File: config.mk
export PLATFORM = asap7
export DESIGN_NAME = vga_bounce_gen_flat
export DESIGN_NICKNAME = d
export VERILOG_FILES = /design/src/rtl/vga_bounce_gen_if.sv /design/src/rtl/vga_bounce_gen.sv /design/src/flat_wrapper.sv
export SDC_FILE = /design/constraint.sdc
export NUM_CORES = 1
export LEC_CHECK = 0
export ABC_AREA = 1
export BUFFER_PORTS_ARGS = -buffer_cell BUFx2_ASAP7_75t_R
export CORE_MARGIN = 1.5
export CORE_UTILIZATION = 59
export CORNER = TC
export DETAILED_ROUTE_END_ITERATION = 10
export HOLD_SLACK_MARGIN = 12.0
export PLACE_DENSITY = 0.95
export SLEW_MARGIN = 30
export SYNTH_ARGS = -nofsm -noshare
export SYNTH_HDL_FRONTEND = slang
export SYNTH_SLANG_ARGS = --single-unit
File: constraint.sdc
# times in ps, capacitances in fF
create_clock -name clk -period 640 [get_ports clk]
set_input_delay 32 -clock clk [delete_from_list [all_inputs] [get_ports clk]]
set_output_delay 32 -clock clk [all_outputs]
set_load 0.5 [all_outputs]
File: src/rtl/vga_bounce_gen_if.sv
// Pixel bus between the VGA driver (master) and a pixel source (slave):
// next-pixel coordinates out of the driver, registered colour back into it.
interface vga_bounce_gen_if;
  logic [9:0] x;
  logic [9:0] y;
  logic [7:0] red_out;
  logic [7:0] green_out;
  logic [7:0] blue_out;

  modport master (output x, y, input red_out, green_out, blue_out);
  modport slave  (input x, y, output red_out, green_out, blue_out);
endinterface

File: src/rtl/vga_bounce_gen.sv
// Bouncing square sprite pixel source with pause and frame-synchronous load.
// Define CHECKER_BG_EN to replace the solid background with a 32-px checkerboard.
module vga_bounce_gen #(
  parameter int          H_RES      = 640,
  parameter int          V_RES      = 480,
  parameter int          SIZE       = 32,
  parameter int          STEP       = 2,
  parameter logic [23:0] SPRITE_RGB = 24'hFF2000,
  parameter logic [23:0] BG_RGB     = 24'h101010
) (
  input  logic                 clk,
  input  logic                 reset,
  vga_bounce_gen_if.slave      pix,
  input  logic                 pause,
  input  logic                 load,
  input  logic [9:0]           load_x,
  input  logic [9:0]           load_y,
  output logic                 frame_pulse,
  output logic [15:0]          bounce_count
);

  localparam logic [1:0] ST_RUN    = 2'd0;
  localparam logic [1:0] ST_PAUSED = 2'd1;
  localparam logic [1:0] ST_APPLY  = 2'd2;

  localparam logic [9:0]  X_LIM   = 10'(H_RES - SIZE);
  localparam logic [9:0]  Y_LIM   = 10'(V_RES - SIZE);
  localparam logic [9:0]  X_EOF   = 10'(H_RES - 1);
  localparam logic [9:0]  Y_EOF   = 10'(V_RES - 1);
  localparam logic [10:0] SIZE_W  = 11'(SIZE);
  localparam logic [10:0] STEP_W  = 11'(STEP);
  localparam logic [9:0]  STEP_10 = 10'(STEP);

  logic [1:0]  state;
  logic [9:0]  pos_x, pos_y;
  logic        neg_x, neg_y;
  logic        pending;
  logic [9:0]  sh_x, sh_y;

  logic        eof_p0, in_x_p0, in_y_p0;
  logic [23:0] bg_p0, rgb_p0;
  logic [23:0] rgb_p1;
  logic        frame_p1;

  logic [9:0]  nx_pos_x, nx_pos_y;
  logic        nx_neg_x, nx_neg_y;
  logic        bnc_x, bnc_y;
  logic        apply_now, do_step;

  // Returns {bounced, new_dir_negative, new_pos}; lim is RES-SIZE.
  function automatic logic [11:0] step_axis(input logic [9:0] pos,
                                            input logic       neg,
                                            input logic [9:0] lim);
    logic [11:0] r;
    if (!neg && (({1'b0, pos} + STEP_W) > {1'b0, lim}))
      r = {1'b1, 1'b1, lim};
    else if (neg && ({1'b0, pos} < STEP_W))
      r = {1'b1, 1'b0, 10'd0};
    else if (neg)
      r = {1'b0, 1'b1, pos - STEP_10};
    else
      r = {1'b0, 1'b0, pos + STEP_10};
    return r;
  endfunction

  function automatic logic [9:0] clamp_pos(input logic [9:0] v, input logic [9:0] lim);
    return (v > lim) ? lim : v;
  endfunction

`ifdef CHECKER_BG_EN
  function automatic logic [7:0] sat_shl2(input logic [7:0] c);
    return (c > 8'd63) ? 8'hFF : {c[5:0], 2'b00};
  endfunction
`endif

  // Stage p0: decode the presented coordinate against the current sprite position
  always_comb begin
    eof_p0  = (pix.x == X_EOF) && (pix.y == Y_EOF);
    in_x_p0 = ({1'b0, pix.x} >= {1'b0, pos_x}) && ({1'b0, pix.x} < ({1'b0, pos_x} + SIZE_W));
    in_y_p0 = ({1'b0, pix.y} >= {1'b0, pos_y}) && ({1'b0, pix.y} < ({1'b0, pos_y} + SIZE_W));
`ifdef CHECKER_BG_EN
    bg_p0 = (pix.x[5] ^ pix.y[5]) ? BG_RGB
          : {sat_shl2(BG_RGB[23:16]), sat_shl2(BG_RGB[15:8]), sat_shl2(BG_RGB[7:0])};
`else
    bg_p0 = BG_RGB;
`endif
    rgb_p0 = (in_x_p0 && in_y_p0) ? SPRITE_RGB : bg_p0;
  end

  always_comb begin
    {bnc_x, nx_neg_x, nx_pos_x} = step_axis(pos_x, neg_x, X_LIM);
    {bnc_y, nx_neg_y, nx_pos_y} = step_axis(pos_y, neg_y, Y_LIM);
    apply_now = (state == ST_RUN) && !pause && eof_p0 && pending;
    do_step   = (state == ST_RUN) && !pause && eof_p0 && !pending;
  end

  // Stage p1: registered colour and frame pulse; motion updates only on eof
  always_ff @(posedge clk or negedge reset) begin
    if (!reset) begin
      state        <= ST_RUN;
      pos_x        <= 10'd0;
      pos_y        <= 10'd0;
      neg_x        <= 1'b0;
      neg_y        <= 1'b0;
      pending      <= 1'b0;
      bounce_count <= 16'd0;
      frame_p1     <= 1'b0;
      rgb_p1       <= 24'd0;
    end else begin
      frame_p1 <= eof_p0;
      rgb_p1   <= rgb_p0;
      // A strobe coinciding with an apply is kept for the following eof.
      pending  <= load | (pending & ~apply_now);
      if (apply_now) begin
        pos_x <= sh_x;
        pos_y <= sh_y;
      end else if (do_step) begin
        pos_x        <= nx_pos_x;
        pos_y        <= nx_pos_y;
        neg_x        <= nx_neg_x;
        neg_y        <= nx_neg_y;
        bounce_count <= bounce_count + {15'd0, bnc_x} + {15'd0, bnc_y};
      end
      case (state)
        ST_RUN: begin
          if (pause)          state <= ST_PAUSED;
          else if (apply_now) state <= ST_APPLY;
        end
        ST_PAUSED: if (eof_p0 && !pause) state <= ST_RUN;
        ST_APPLY:  state <= pause ? ST_PAUSED : ST_RUN;
        default:   state <= ST_RUN;
      endcase
    end
  end

  always_ff @(posedge clk) begin
    if (load) begin
      sh_x <= clamp_pos(load_x, X_LIM);
      sh_y <= clamp_pos(load_y, Y_LIM);
    end
  end

  assign pix.red_out   = rgb_p1[23:16];
  assign pix.green_out = rgb_p1[15:8];
  assign pix.blue_out  = rgb_p1[7:0];
  assign frame_pulse   = frame_p1;

endmodule

File: src/flat_wrapper.sv
// flat-port wrapper written by rule: the top's interface ports become plain ports
module vga_bounce_gen_flat 
#(
  parameter int          H_RES      = 640,
  parameter int          V_RES      = 480,
  parameter int          SIZE       = 32,
  parameter int          STEP       = 2,
  parameter logic [23:0] SPRITE_RGB = 24'hFF2000,
  parameter logic [23:0] BG_RGB     = 24'h101010
)
  (clk, reset, pause, load, load_x, load_y, frame_pulse, bounce_count, pix_x, pix_y, pix_red_out, pix_green_out, pix_blue_out);
  vga_bounce_gen_if pix_i ();
  input  logic clk;
  input  logic reset;
  input  logic pause;
  input  logic load;
  input  logic [9:0] load_x;
  input  logic [9:0] load_y;
  output logic frame_pulse;
  output logic [15:0] bounce_count;
  input wire logic [$bits(pix_i.x)-1:0] pix_x;
  input wire logic [$bits(pix_i.y)-1:0] pix_y;
  output wire logic [$bits(pix_i.red_out)-1:0] pix_red_out;
  output wire logic [$bits(pix_i.green_out)-1:0] pix_green_out;
  output wire logic [$bits(pix_i.blue_out)-1:0] pix_blue_out;
  assign pix_i.x = pix_x;
  assign pix_i.y = pix_y;
  assign pix_red_out = pix_i.red_out;
  assign pix_green_out = pix_i.green_out;
  assign pix_blue_out = pix_i.blue_out;
  vga_bounce_gen #(.H_RES(H_RES), .V_RES(V_RES), .SIZE(SIZE), .STEP(STEP), .SPRITE_RGB(SPRITE_RGB), .BG_RGB(BG_RGB)) u_core (.clk(clk), .reset(reset), .pix(pix_i), .pause(pause), .load(load), .load_x(load_x), .load_y(load_y), .frame_pulse(frame_pulse), .bounce_count(bounce_count));
endmodule
==> reports/qor.csv, run 1 <==
stage,metric,value,unit
floorplan,core_area,130,µm²
synth,synthDistinctLibCells,41,
floorplan,io_pins,85,
outcome,status,completed,
synth,netlist_instances,643,
setup_path,cpMaxStageDelayCell,DFFASRHQNx1,
cts,cts-root-buf,BUFx4,
synth,yosysTopAreaCell,DFFASRHQNx1,
synth,ys_top_cells_by_area,"DFFASRHQNx1 (22%), DFFHQNx1 (7.5%), NAND2x1 (6.6%), NOR2x1 (5.9%), AO21x1 (5.5%)",
floorplan,num_rows,42,
setup_path,crit_chain,"NOR2x1, NAND2x2, INVx1, OA21x2, NAND2x1, AOI21x1, NOR3x2, INVx1, FAx1, NOR2x1, NAND2x1, NOR2x1, INVx1, NOR2x1, XOR2x2, AO21x1",
cts,clock_latency,65,ps
setup_path,worstPathMaxFanout,9,
placement,numPortBuffers,71,
setup_path,crit_arrival,586,ps
cells_and_area,n_antenna_cell,0,
cells_and_area,area_growth_syn_to_layout,16.1,%
sta,fmax,1860,MHz
setup_path,crit_path_end_kind,register,
global_routing,grt_pass1_vias,5426,
setup_path,critical_path_class,register to register,
setup_path,crit_required,687,ps
cts,clk_pin_slew,27,ps
synth,yosys-top-cells-count,"INVx1 (89), NAND2x1 (59), NOR2x1 (53)",
synth,synthFlopType,DFFASRHQNx1,
global_routing,grt_usage,9.32,%
cells_and_area,layout.cells.non_filler,871,
run,maxCapViolCount,0,
sta,finalHoldViolations,0,
cts,htreeDepth,3,
route,first_iter_violations,120,
route,drt-wirelength-per-cell,1.84,µm
sta,tns,0,ps
cts,cts.sinks,65,
power_and_ir_drop,pwr_density_cell,2700,nW/µm²
route,drt-total-wl,1610,µm
worst_hold_path,hp-class,input port to register,
cts,cts_setup_buffers,0,
route,vias,5891,
cts,tritoncts,built,
sta,min_period,539,ps
route,drt_first_pass_iters,3,
global_routing,grt_overflow,0,
placement,routabilityCongestion,0.566,
global_routing,grt_pass1_wl,2580,µm
synth,synthArstFlopShare,69.2,%
sta,rsz0062_at_grt,no,
route,vias_per_cell,6.76,
cells_and_area,nNetsFinal,827,
synth,yosysMostFrequentCell,INVx1,
sta,min_period_over_period,84.2,%
setup_path,worst-path-buf-inv,3,
cts,cts_made_buffers,9,
synth,synth_area_per_cell,0.121,µm²
cells_and_area,drive_above_1_share,33.0,%
synth,synth-seq-cells,65,
synth,synth_top_area_share,21.9,%
setup_path,cp_top_family,simple AND/OR/NAND/NOR gates,
sta,finClkSkew,5.24,ps
sta,worst_pin_slew,195,ps
synth,synthesis.area,78.0,µm²
floorplan,die_area,210,µm²
placement,dp_cells,813,
sta,finalSetupViolCount,0,
synth,seq_area_frac_synth,29.4,%
power_and_ir_drop,power.leakage,81.6,nW
route,ant_nets,0,
sta,drv_slew,0,
setup_path,crit_path_start_kind,register,
floorplan,dieHeight,14.5,µm
global_routing,grt_max_degree,46,
route,drc,0,
sta,slew_headroom,39.2,%
cts,cts_buffer_depth,2,
setup_path,crit_path_frequent_cell,NOR2x1,
floorplan,start_util,60.1,%
placement,dp_hpwl,1270,µm
synth,ys_warn_count,1,
power_and_ir_drop,peakVddDrop,1330,µV
floorplan,die_w,14.5,µm
setup_path,slowest_delay,84,ps
## worst reg2reg max path, stage delays in order (launching register included)
cell	delay (ps)
DFFASRHQNx1	84
NOR2x1	45
NAND2x2	34
INVx1	26
OA21x2	29
NAND2x1	23
AOI21x1	25
NOR3x2	38
INVx1	28
FAx1	40
NOR2x1	27
NAND2x1	23
NOR2x1	20
INVx1	18
NOR2x1	13
XOR2x2	33
AO21x1	18
## metrics by stage
stage | hold WS (ps) | worst slack [ps] | util, % | area [µm²] | power [mW]
floorplan | 10.8 | 154 | - | 80.5 | 0.129
global placement | 53.3 | 128 | 65.4 | 84.9 | 0.138
detailed placement | 53.1 | 108 | 65.4 | 84.9 | 0.138
CTS | 15.5 | 107 | 69.3 | 89.9 | 0.243
global route | 15.0 | 83.4 | 69.7 | 90.5 | 0.251
finish | 16.3 | 101 | 69.7 | 90.5 | 0.245
## cells in the final DEF (no fill, tap or decap), types with 4 or more instances in the layout
cell type	n
AOI22x1	8
XOR2x2	24
NOR2x2	6
NAND2x2	8
DFFASRHQNx1	45
AND3x1	22
BUFx4	9
AOI21x1	35
INVx1	89
AND2x2	28
XNOR2x2	4
INVx2	11
OR3x1	8
AO21x1	49
NOR2x1	53
NAND2x1	59
TIEHIx1	46
OAI22x1	10
AND4x1	10
BUFx2	111
OA21x2	31
TIELOx1	13
NOR3x1	5
NAND3x1	10
DFFHQNx1	20
OAI21x1	32
OR2x2	6
MAJx2	5
## report_power, final
group / total, mW / switching [mW] / internal [mW]
combinational: 0.0354 / 0.0190 / 0.0163
sequential: 0.105 / 0.00220 / 0.103
clock: 0.104 / 0.0522 / 0.0521
total: 0.245 / 0.0734 / 0.171
## worst paths after layout
check	from	endpoint	slack (ps)	cells past startpoint
worst max-delay path	u_core.pos_x[3]	u_core.bounce_count[11]	101	16
max in group asynchronous	reset	u_core.rgb_p1[22]	530	6
worst min-delay path	pix_y[2]	u_core.frame_pulse	16	4
worst min register to register	u_core.sh_y[9]	u_core.sh_y[9]	56	1
worst max register to register	u_core.pos_x[3]	u_core.bounce_count[11]	101	16
min in group asynchronous	reset	u_core.bounce_count[5]	18	4
## cell type report
type                       instances  area, µm²
clock buffer                      11       1.56
timing repair buffer             113       8.50
multi-input combinational        434       47.3
fill                             598       39.3
tie                               59       2.58
sequential                        65       22.9
clock inverter                     5      0.714
tap                               84       2.45
inverter                         100       4.53
## cells by family (layout without fill, tap and decap cells)
kind of cell               count (synthesis)  in the layout  synth area share [%]
and+or+nand+nor                          226            226                  29.1
AOI/OAI and AO/OA                        173            173                  24.4
buffers and inverters                    142            229                  9.91
DFF                                       65             65                  29.4
xor gates and xnor gates                  29             29                  5.98
adders and majority gates                  6              6                  1.10
other                                      2             59                 0.112
## sequential cells by signal, summed over array words and instances, names as in the netlist
register and count:
u_core.state 2, u_core.bounce_count 16, u_core.sh_x 10, u_core.pos_x 10
u_core.neg_x 1, u_core.frame_pulse 1, u_core.pending 1, u_core.pos_y 10
u_core.rgb_p1 3, u_core.neg_y 1, u_core.sh_y 10
## repair_timing
action | in CTS | in global routing
setup endpoints to repair | 0 | 0
hold buffers | 38 | 2
gates resized for setup | 0 | 0
endpoints found under the hold margin | 54 | 14
## routing by layer
layer  part of all wire [%]  vias to the layer above  routed length, µm  GRT usage [%]
M2                       36                     3142                575           20.9
M4                       11                       47                180           2.48
M6                    0.062                        0                  1              0
M3                       50                      409                806           19.3
M1                        -                     2291                  -              -
M7                        0                        -                  0              0
M5                      2.6                        2                 41           2.46
Power figures use the tool's default switching activity.
==> run 2, diff against run 1 <==
--- a/config.mk
+++ b/config.mk
@@ -5,10 +5,10 @@
 export SDC_FILE = /design/constraint.sdc
 export NUM_CORES = 1
 export LEC_CHECK = 0
-export ABC_AREA = 1
+export ABC_AREA = 0
 export BUFFER_PORTS_ARGS = -buffer_cell BUFx2_ASAP7_75t_R
 export CORE_MARGIN = 1.5
-export CORE_UTILIZATION = 59
+export CORE_UTILIZATION = 58
 export CORNER = TC
 export DETAILED_ROUTE_END_ITERATION = 10
 export HOLD_SLACK_MARGIN = 12.0
==> constraint.sdc (replaced) <==
# times in ps, capacitances in fF
create_clock -name clk -period 535 [get_ports clk]
set_input_delay 26.75 -clock clk [delete_from_list [all_inputs] [get_ports clk]]
set_output_delay 26.75 -clock clk [all_outputs]
set_load 0.5 [all_outputs]
==> run 2 against run 1 <==
  * Register-to-register slack worse by 76 ps
  * Critical path depth fell by 6
  * Flip-flop and latch count did not move
  * Largest power group is now clock
  * Setup slack worse by 76 ps
  * Final area fell by 9.4%
  * Routed wire length shrank 3.7%
  * Hold slack worse by 2.5 ps
  * Synthesized area is 14% lower
==> reports/qor.csv, run 2 <==
stage,metric,value,unit,change
floorplan,dieHeight,13.8,µm,was 14.5 µm
sta,worst_pin_slew,158,ps,was 195 ps
cts,cts-root-buf,BUFx4,,unchanged
synth,ys_top_cells_by_area,"DFFASRHQNx1 (25%), DFFHQNx1 (8.7%), BUFx2 (5.2%), INVx1 (4.9%), XNOR2x2 (4.3%)",,"was DFFASRHQNx1 (22%), DFFHQNx1 (7.5%), NAND2x1 (6.6%), NOR2x1 (5.9%), AO21x1 (5.5%)"
cts,cts_made_buffers,9,,unchanged
global_routing,grt_overflow,0,,unchanged
floorplan,io_pins,85,,unchanged
sta,fmax,1960,MHz,was 1860 MHz
cells_and_area,n_antenna_cell,0,,unchanged
power_and_ir_drop,peakVddDrop,2650,µV,was 1330 µV
setup_path,crit_path_end_kind,register,,unchanged
floorplan,die_w,13.8,µm,was 14.5 µm
sta,fin_ws,24.6,ps,was 101 ps
power_and_ir_drop,power.leakage,71.9,nW,was 81.6 nW
run,maxCapViolCount,0,,unchanged
setup_path,slowest_delay,89,ps,was 84 ps
synth,yosysMostFrequentCell,INVx1,,unchanged
floorplan,core_area,113,µm²,was 130 µm²
cts,cts_buffer_depth,2,,unchanged
cells_and_area,utilization,72.5,%,was 69.7%
setup_path,crit_path_start_kind,register,,unchanged
setup_path,worst-path-buf-inv,0,,was 3
cts,post_cts_resized,0,,unchanged
floorplan,num_rows,39,,was 42
synth,synthArstFlopShare,69.2,%,unchanged
setup_path,crit_path_frequent_cell,OR4x1,,was NOR2x1
placement,post-place-ws,46.2,ps,was 108 ps
cts,clock_latency,65,ps,about the same
cts,tritoncts,built,,unchanged
synth,synth_area_per_cell,0.129,µm²,was 0.121 µm²
global_routing,grt_pass1_wl,2420,µm,was 2580 µm
sta,rsz0062_at_grt,no,,unchanged
cells_and_area,area_growth_syn_to_layout,21.7,%,was 16.1%
placement,dp_hpwl,1110,µm,was 1270 µm
setup_path,crit_chain,"OR4x1, OR4x1, AOI211x1, OAI21x1, NAND2x1, FAx1, OR4x1, OR4x1, OR4x1, XNOR2x1",,"was NOR2x1, NAND2x2, INVx1, OA21x2, NAND2x1, AOI21x1, NOR3x2, INVx1, FAx1, NOR2x1, NAND2x1, NOR2x1, INVx1, NOR2x1, XOR2x2, AO21x1"
synth,yosys-top-cells-count,"INVx1 (75), BUFx2 (48), DFFASRHQNx1 (45)",,"was INVx1 (89), NAND2x1 (59), NOR2x1 (53)"
sta,finalSetupViolCount,0,,unchanged
floorplan,die_area,190,µm²,was 210 µm²
sta,slew_headroom,50.7,%,was 39.2%
route,drt_first_pass_iters,4,,was 3
synth,synth_top_area_share,25.3,%,was 21.9%
sta,tns,0,ps,unchanged
route,first_iter_violations,109,,was 120
synth,seq_area_frac_synth,34.0,%,was 29.4%
cells_and_area,fillers,502,,was 598
placement,routabilityCongestion,0.579,,was 0.566
route,vias,5565,,was 5891
cells_and_area,final_common_cell,BUFx2,,unchanged
sta,min_period,510,ps,was 539 ps
cells_and_area,largest_reg_flops,16,,unchanged
route,vias_per_cell,7.27,,was 6.76
setup_path,crit_required,580,ps,was 687 ps
route,drt-total-wl,1550,µm,was 1610 µm
power_and_ir_drop,pwr_density_cell,3760,nW/µm²,was 2700 nW/µm²
sta,finalHoldViolations,0,,unchanged
cells_and_area,drive_above_1_share,39.0,%,was 33.0%
cells_and_area,nNetsFinal,728,,was 827
setup_path,cp_top_family,simple AND/OR/NAND/NOR gates,,unchanged
synth,synthFlopType,DFFASRHQNx1,,unchanged
route,drt-wirelength-per-cell,2.02,µm,was 1.84 µm
sta,finClkSkew,4.90,ps,was 5.24 ps
sta,hold_ws,13.8,ps,was 16.3 ps
sta,drv_slew,0,,unchanged
cts,htreeDepth,3,,unchanged
setup_path,critical_path_class,register to register,,unchanged
global_routing,grt_pass1_vias,5011,,was 5426
global_routing,grt_max_degree,46,,unchanged
synth,ys_warn_count,1,,unchanged
synth,yosysTopAreaCell,DFFASRHQNx1,,unchanged
outcome,status,completed,,unchanged
placement,numPortBuffers,71,,unchanged
worst_hold_path,hp-class,input port to register,,unchanged
route,ant_nets,0,,unchanged
synth,synth-seq-cells,65,,unchanged
global_routing,grt_usage,9.60,%,was 9.32%
sta,min_period_over_period,95.4,%,was 84.2%
synth,synthesis.area,67.3,µm²,was 78.0 µm²
cells_and_area,final_cell_mix,"BUFx2 (131), INVx1 (75), TIEHIx1 (46)",,"was BUFx2 (111), INVx1 (89), NAND2x1 (59)"
cts,cts_setup_buffers,0,,unchanged
cts,cts.sinks,65,,unchanged
synth,synthDistinctLibCells,44,,was 41
synth,netlist_instances,522,,was 643
floorplan,start_util,59.5,%,was 60.1%
power_and_ir_drop,power,0.308,mW,was 0.245 mW
setup_path,cpMaxStageDelayCell,DFFASRHQNx1,,unchanged
setup_path,worstPathMaxFanout,9,,unchanged
setup_path,crit_arrival,556,ps,was 586 ps
cells_and_area,top_register,u_core.bounce_count,,unchanged
route,drc,0,,unchanged
cts,clk_pin_slew,24,ps,was 27 ps
-- run 2: worst paths after layout --
kind / start / endpoint / slack, ps / cells after the start
worst max-delay path: u_core.pos_y[1] / u_core.bounce_count[15] / 25 / 10
worst min-delay path: load_y[9] / u_core.sh_y[3] / 14 / 3
worst max register to register: u_core.pos_y[1] / u_core.bounce_count[15] / 25 / 10
worst min register to register: u_core.sh_x[0] / u_core.pos_x[0] / 65 / 2
max in group asynchronous: reset / u_core.pos_y[5] / 461 / 6
min in group asynchronous: reset / u_core.pos_x[6] / 19 / 5
-- run 2: kinds of logic after synthesis --
logic type	count (synthesis)	share of synthesized area, %
xor+xnor	23	5.50
fa+ha+maj	5	1.08
flops	65	34.0
compound gates	149	27.5
simple gates	152	21.4
other cells	2	0.130
buf+inv	126	10.4
-- run 2: stage by stage --
| step | cell area (µm²) | cells |
|---|---|---|
| finish | 82.0 | 766 |
| global route | 82.0 | 766 |
| CTS | 81.2 | 760 |
| detailed placement | 74.5 | 688 |
| global placement | 74.5 | 688 |
| floorplan | 69.8 | 579 |
-- run 2: cell type report --
type                            count  area, µm²  area share [%]
Clock buffer                       14       2.38            2.90
Clock inverter                      2      0.219           0.267
Inverter                           76       3.34            4.07
Multi-Input combinational cell    329       37.4            45.6
Sequential cell                    65       22.9            27.9
Tap cell                           78       2.27            2.77
Tie cell                           59       2.58            3.15
Timing Repair Buffer              143       10.9            13.4
-- run 2: layer usage --
layer / up-vias / wire, µm / GRT usage, %
M1: 2077 / - / -
M6: 0 / 0 / 0
M5: 0 / 41 / 2.23
M2: 2927 / 521 / 21.5
M3: 512 / 771 / 19.8
M4: 49 / 211 / 3.02
M7: - / 0 / 0
-- run 2: where the power goes --
group / internal [mW] / leakage, nW / switching, mW
Clock: 0.0914 / 3.64 / 0.0575
Combinational: 0.0200 / 56.0 / 0.0207
Sequential: 0.116 / 12.2 / 0.00232
-- run 2: worst min-delay path: cells and delay by family --
family                 cells  cell delay (ps)
AO/OA/AOI/OAI              2               50
buffers and inverters      1               15
-- run 2: repair_timing --
action,in CTS,in global routing
endpoints found under the setup margin,0,0
hold buffers,56,4
hold endpoints to repair,67,24
==> run 3, diff against run 2 <==
--- a/config.mk
+++ b/config.mk
@@ -12,8 +12,9 @@
 export CORNER = TC
 export DETAILED_ROUTE_END_ITERATION = 10
 export HOLD_SLACK_MARGIN = 12.0
-export PLACE_DENSITY = 0.95
+export PLACE_DENSITY = 0.83
 export SLEW_MARGIN = 30
 export SYNTH_ARGS = -nofsm -noshare
 export SYNTH_HDL_FRONTEND = slang
 export SYNTH_SLANG_ARGS = --single-unit
+export TNS_END_PERCENT = 50
==> run 3 against run 2 <==
  * Combinational power shrank 5.4%
  * Register-to-register slack gained 17 ps
  * Hold slack is essentially flat
  * Non-clock buffer count shrank 10
  * Maximum frequency grew 3.4%
  * Core utilization shrank 0.67 points
  * Critical path depth is the same
  * Global-route usage shrank 0.40 points
  * Largest cell class unchanged
==> reports/qor.csv, run 3 (same netlist as run 2, synthesis figures left out) <==
stage,metric,value,unit,change
floorplan,core_area,113,µm²,unchanged
setup_path,r2r_end,u_core.bounce_count[15],,unchanged
run,maxCapViolCount,0,,unchanged
setup_path,crit_path_frequent_cell,OR4x1,,unchanged
cts,cts_hold_buf,45,,was 56
power_and_ir_drop,power.leakage,71.0,nW,was 71.9 nW
global_routing,grt_pass1_wl,2360,µm,was 2420 µm
floorplan,io_pins,85,,unchanged
floorplan,die_w,13.8,µm,unchanged
setup_path,reg2regPathDepth,10,,unchanged
sta,fmax,2030,MHz,was 1960 MHz
global_routing,grt_pass1_vias,4908,,was 5011
setup_path,critical_path_class,register to register,,unchanged
sta,min_period_over_period,92.2,%,was 95.4%
sta,worst_pin_slew,159,ps,was 158 ps
placement,dpl_cell_area,74.6,µm²,was 74.5 µm²
sta,tns,0,ps,unchanged
cts,post_cts_resized,0,,unchanged
global_routing,grt_usage,9.21,%,was 9.60%
sta,rsz0062_at_grt,no,,unchanged
setup_path,cp_top_family,simple AND/OR/NAND/NOR gates,,unchanged
route,drt-wirelength-per-cell,1.95,µm,was 2.02 µm
placement,dp_cells,689,,was 688
sta,min_period,493,ps,was 510 ps
floorplan,die_area,190,µm²,unchanged
cells_and_area,final_area,81.2,µm²,was 82.0 µm²
sta,finalSetupViolCount,0,,unchanged
route,vias,5461,,was 5565
sta,finClkSkew,4.32,ps,was 4.90 ps
setup_path,crit_required,579,ps,was 580 ps
cells_and_area,area_growth_syn_to_layout,20.6,%,was 21.7%
power_and_ir_drop,pwr_density_cell,3730,nW/µm²,was 3760 nW/µm²
setup_path,crit_arrival,538,ps,was 556 ps
cells_and_area,final_common_cell,BUFx2,,unchanged
cells_and_area,drive_above_1_share,38.1,%,was 39.0%
cts,cts_made_buffers,9,,unchanged
power_and_ir_drop,peakVddDrop,2280,µV,was 2650 µV
power_and_ir_drop,p_int,0.228,mW,was 0.227 mW
route,wl_m3,708,µm,was 771 µm
global_routing,grt_max_degree,46,,unchanged
route,drc,0,,unchanged
cts,tritoncts,built,,unchanged
setup_path,worstPathMaxFanout,9,,unchanged
floorplan,num_rows,39,,unchanged
worst_hold_path,hold_end,u_core.sh_y[9],,was u_core.sh_y[3]
route,drt_first_pass_iters,4,,unchanged
route,ant_nets,0,,unchanged
power_and_ir_drop,power_frac_comb,12.7,%,was 13.3%
floorplan,dieHeight,13.8,µm,unchanged
route,drt-total-wl,1470,µm,was 1550 µm
cells_and_area,top_register,u_core.bounce_count,,unchanged
placement,post-place-ws,45.6,ps,was 46.2 ps
cts,cts_setup_buffers,0,,unchanged
route,wl_m2,538,µm,was 521 µm
setup_path,worst-path-buf-inv,0,,unchanged
cts,cts_buffer_depth,2,,unchanged
placement,routabilityCongestion,0.552,,was 0.579
power_and_ir_drop,power,0.303,mW,was 0.308 mW
global_routing,grt_overflow,0,,unchanged
cells_and_area,largest_reg_flops,16,,unchanged
cts,cts-root-buf,BUFx4,,unchanged
power_and_ir_drop,power.share.clock,48.2,%,was 48.3%
placement,dp_hpwl,1100,µm,was 1110 µm
cts,clock_latency,62,ps,was 65 ps
cts,clk_pin_slew,23,ps,was 24 ps
cells_and_area,n_antenna_cell,0,,unchanged
power_and_ir_drop,p_sw_share,24.9,%,was 26.1%
power_and_ir_drop,seqPwrFrac,39.1,%,was 38.4%
setup_path,crit_chain,"OR4x1, OR4x1, AOI211x1, OAI21x1, NAND2x1, FAx1, OR4x1, OR4x1, OR4x1, XNOR2x1",,unchanged
floorplan,start_util,59.5,%,unchanged
setup_path,slowest_delay,89,ps,about the same
setup_path,crit_path_start_kind,register,,unchanged
setup_path,r2r-start,u_core.pos_y[1],,unchanged
sta,fin_ws,41.5,ps,was 24.6 ps
route,first_iter_violations,126,,was 109
cells_and_area,layout.cells.non_filler,756,,was 766
cells_and_area,final_cell_mix,"BUFx2 (121), INVx1 (75), TIEHIx1 (46)",,"was BUFx2 (131), INVx1 (75), TIEHIx1 (46)"
cells_and_area,nNetsFinal,718,,was 728
placement,numPortBuffers,71,,unchanged
setup_path,crit_path_end_kind,register,,unchanged
worst_hold_path,worstHoldStart,load,,was load_y[9]
cts,htreeDepth,3,,unchanged
route,vias_per_cell,7.22,,was 7.27
setup_path,reg2reg_slack,42,ps,was 25 ps
worst_hold_path,min_path_cells,4,,was 3
cts,cts.sinks,65,,unchanged
sta,finalHoldViolations,0,,unchanged
setup_path,cpMaxStageDelayCell,DFFASRHQNx1,,unchanged
route,wl_m4,194,µm,was 211 µm
outcome,status,completed,,unchanged
sta,slew_headroom,50.3,%,was 50.7%
worst_hold_path,hp-class,input port to register,,unchanged
sta,drv_slew,0,,unchanged
power_and_ir_drop,p_sw,0.0753,mW,was 0.0805 mW
==> run 3: cell types whose count changed in the layout (fill, tap and decap cells not counted) <==
cell	before	now
BUFx8	1	0
INVx3	0	1
INVx5	1	0
BUFx2	131	121
BUFx3	10	11
BUFx10	2	3
INVx6	1	0
==> run 3: power by group through the flow <==
stage / Sequential, mW / Combinational (mW) / Clock, mW
2_1_floorplan: 0.122 / 0.0199 / 0
3_3_place_gp: 0.122 / 0.0302 / 0
3_5_place_dp: 0.122 / 0.0306 / 0
4_1_cts: 0.118 / 0.0363 / 0.147
5_1_grt: 0.119 / 0.0410 / 0.151
6_report: 0.118 / 0.0386 / 0.146
==> run 3: worst max-delay path by stage <==
| stage | start | endpoint | slack, ps | cells after the start |
|---|---|---|---|---|
| finish | u_core.pos_y[1] | u_core.bounce_count[15] | 42 | 10 |
| global route | u_core.pos_y[1] | u_core.bounce_count[15] | 25 | 10 |
| CTS | u_core.pos_y[1] | u_core.bounce_count[15] | 45 | 10 |
| detailed placement | u_core.pos_y[1] | u_core.bounce_count[15] | 46 | 10 |
| global placement | u_core.pos_y[1] | u_core.bounce_count[15] | 55 | 10 |
| floorplan | u_core.pos_y[3] | u_core.bounce_count[15] | 80 | 11 |
==> run 3: metal layers <==
metal / vias to the layer above / GRT usage (%) / share of wire (%)
M4: 40 / 2.69 / 13
M7: - / 0 / 0
M6: 0 / 0 / 0
M3: 410 / 18.0 / 48
M5: 0 / 1.98 / 2.2
M1: 2057 / - / -
M2: 2954 / 22.2 / 37
==> run 3: worst reg2reg max path: stages, from the launching register on <==
cell         delay, ps
DFFASRHQNx1         89
OR4x1               59
OR4x1               43
AOI211x1            17
OAI21x1             34
NAND2x1             27
FAx1                29
OR4x1               54
OR4x1               58
OR4x1               52
XNOR2x1             15
==> run 3: per-stage QoR <==
stage	utilization, %	hold WS (ps)
finish	71.8	13.8
global route	71.8	13.1
CTS	71.1	12.2
detailed placement	65.9	50.8
global placement	65.9	48.2
floorplan	-	5.59
==> run 3: area by class of cell <==
class	count	area [µm²]
Multi-Input combinational cell	329	37.4
Fill cell	546	31.9
Sequential cell	65	22.9
Timing Repair Buffer	133	10.2
Inverter	76	3.34
Tie cell	59	2.58
Clock buffer	15	2.48
Tap cell	78	2.27
Clock inverter	1	0.0729
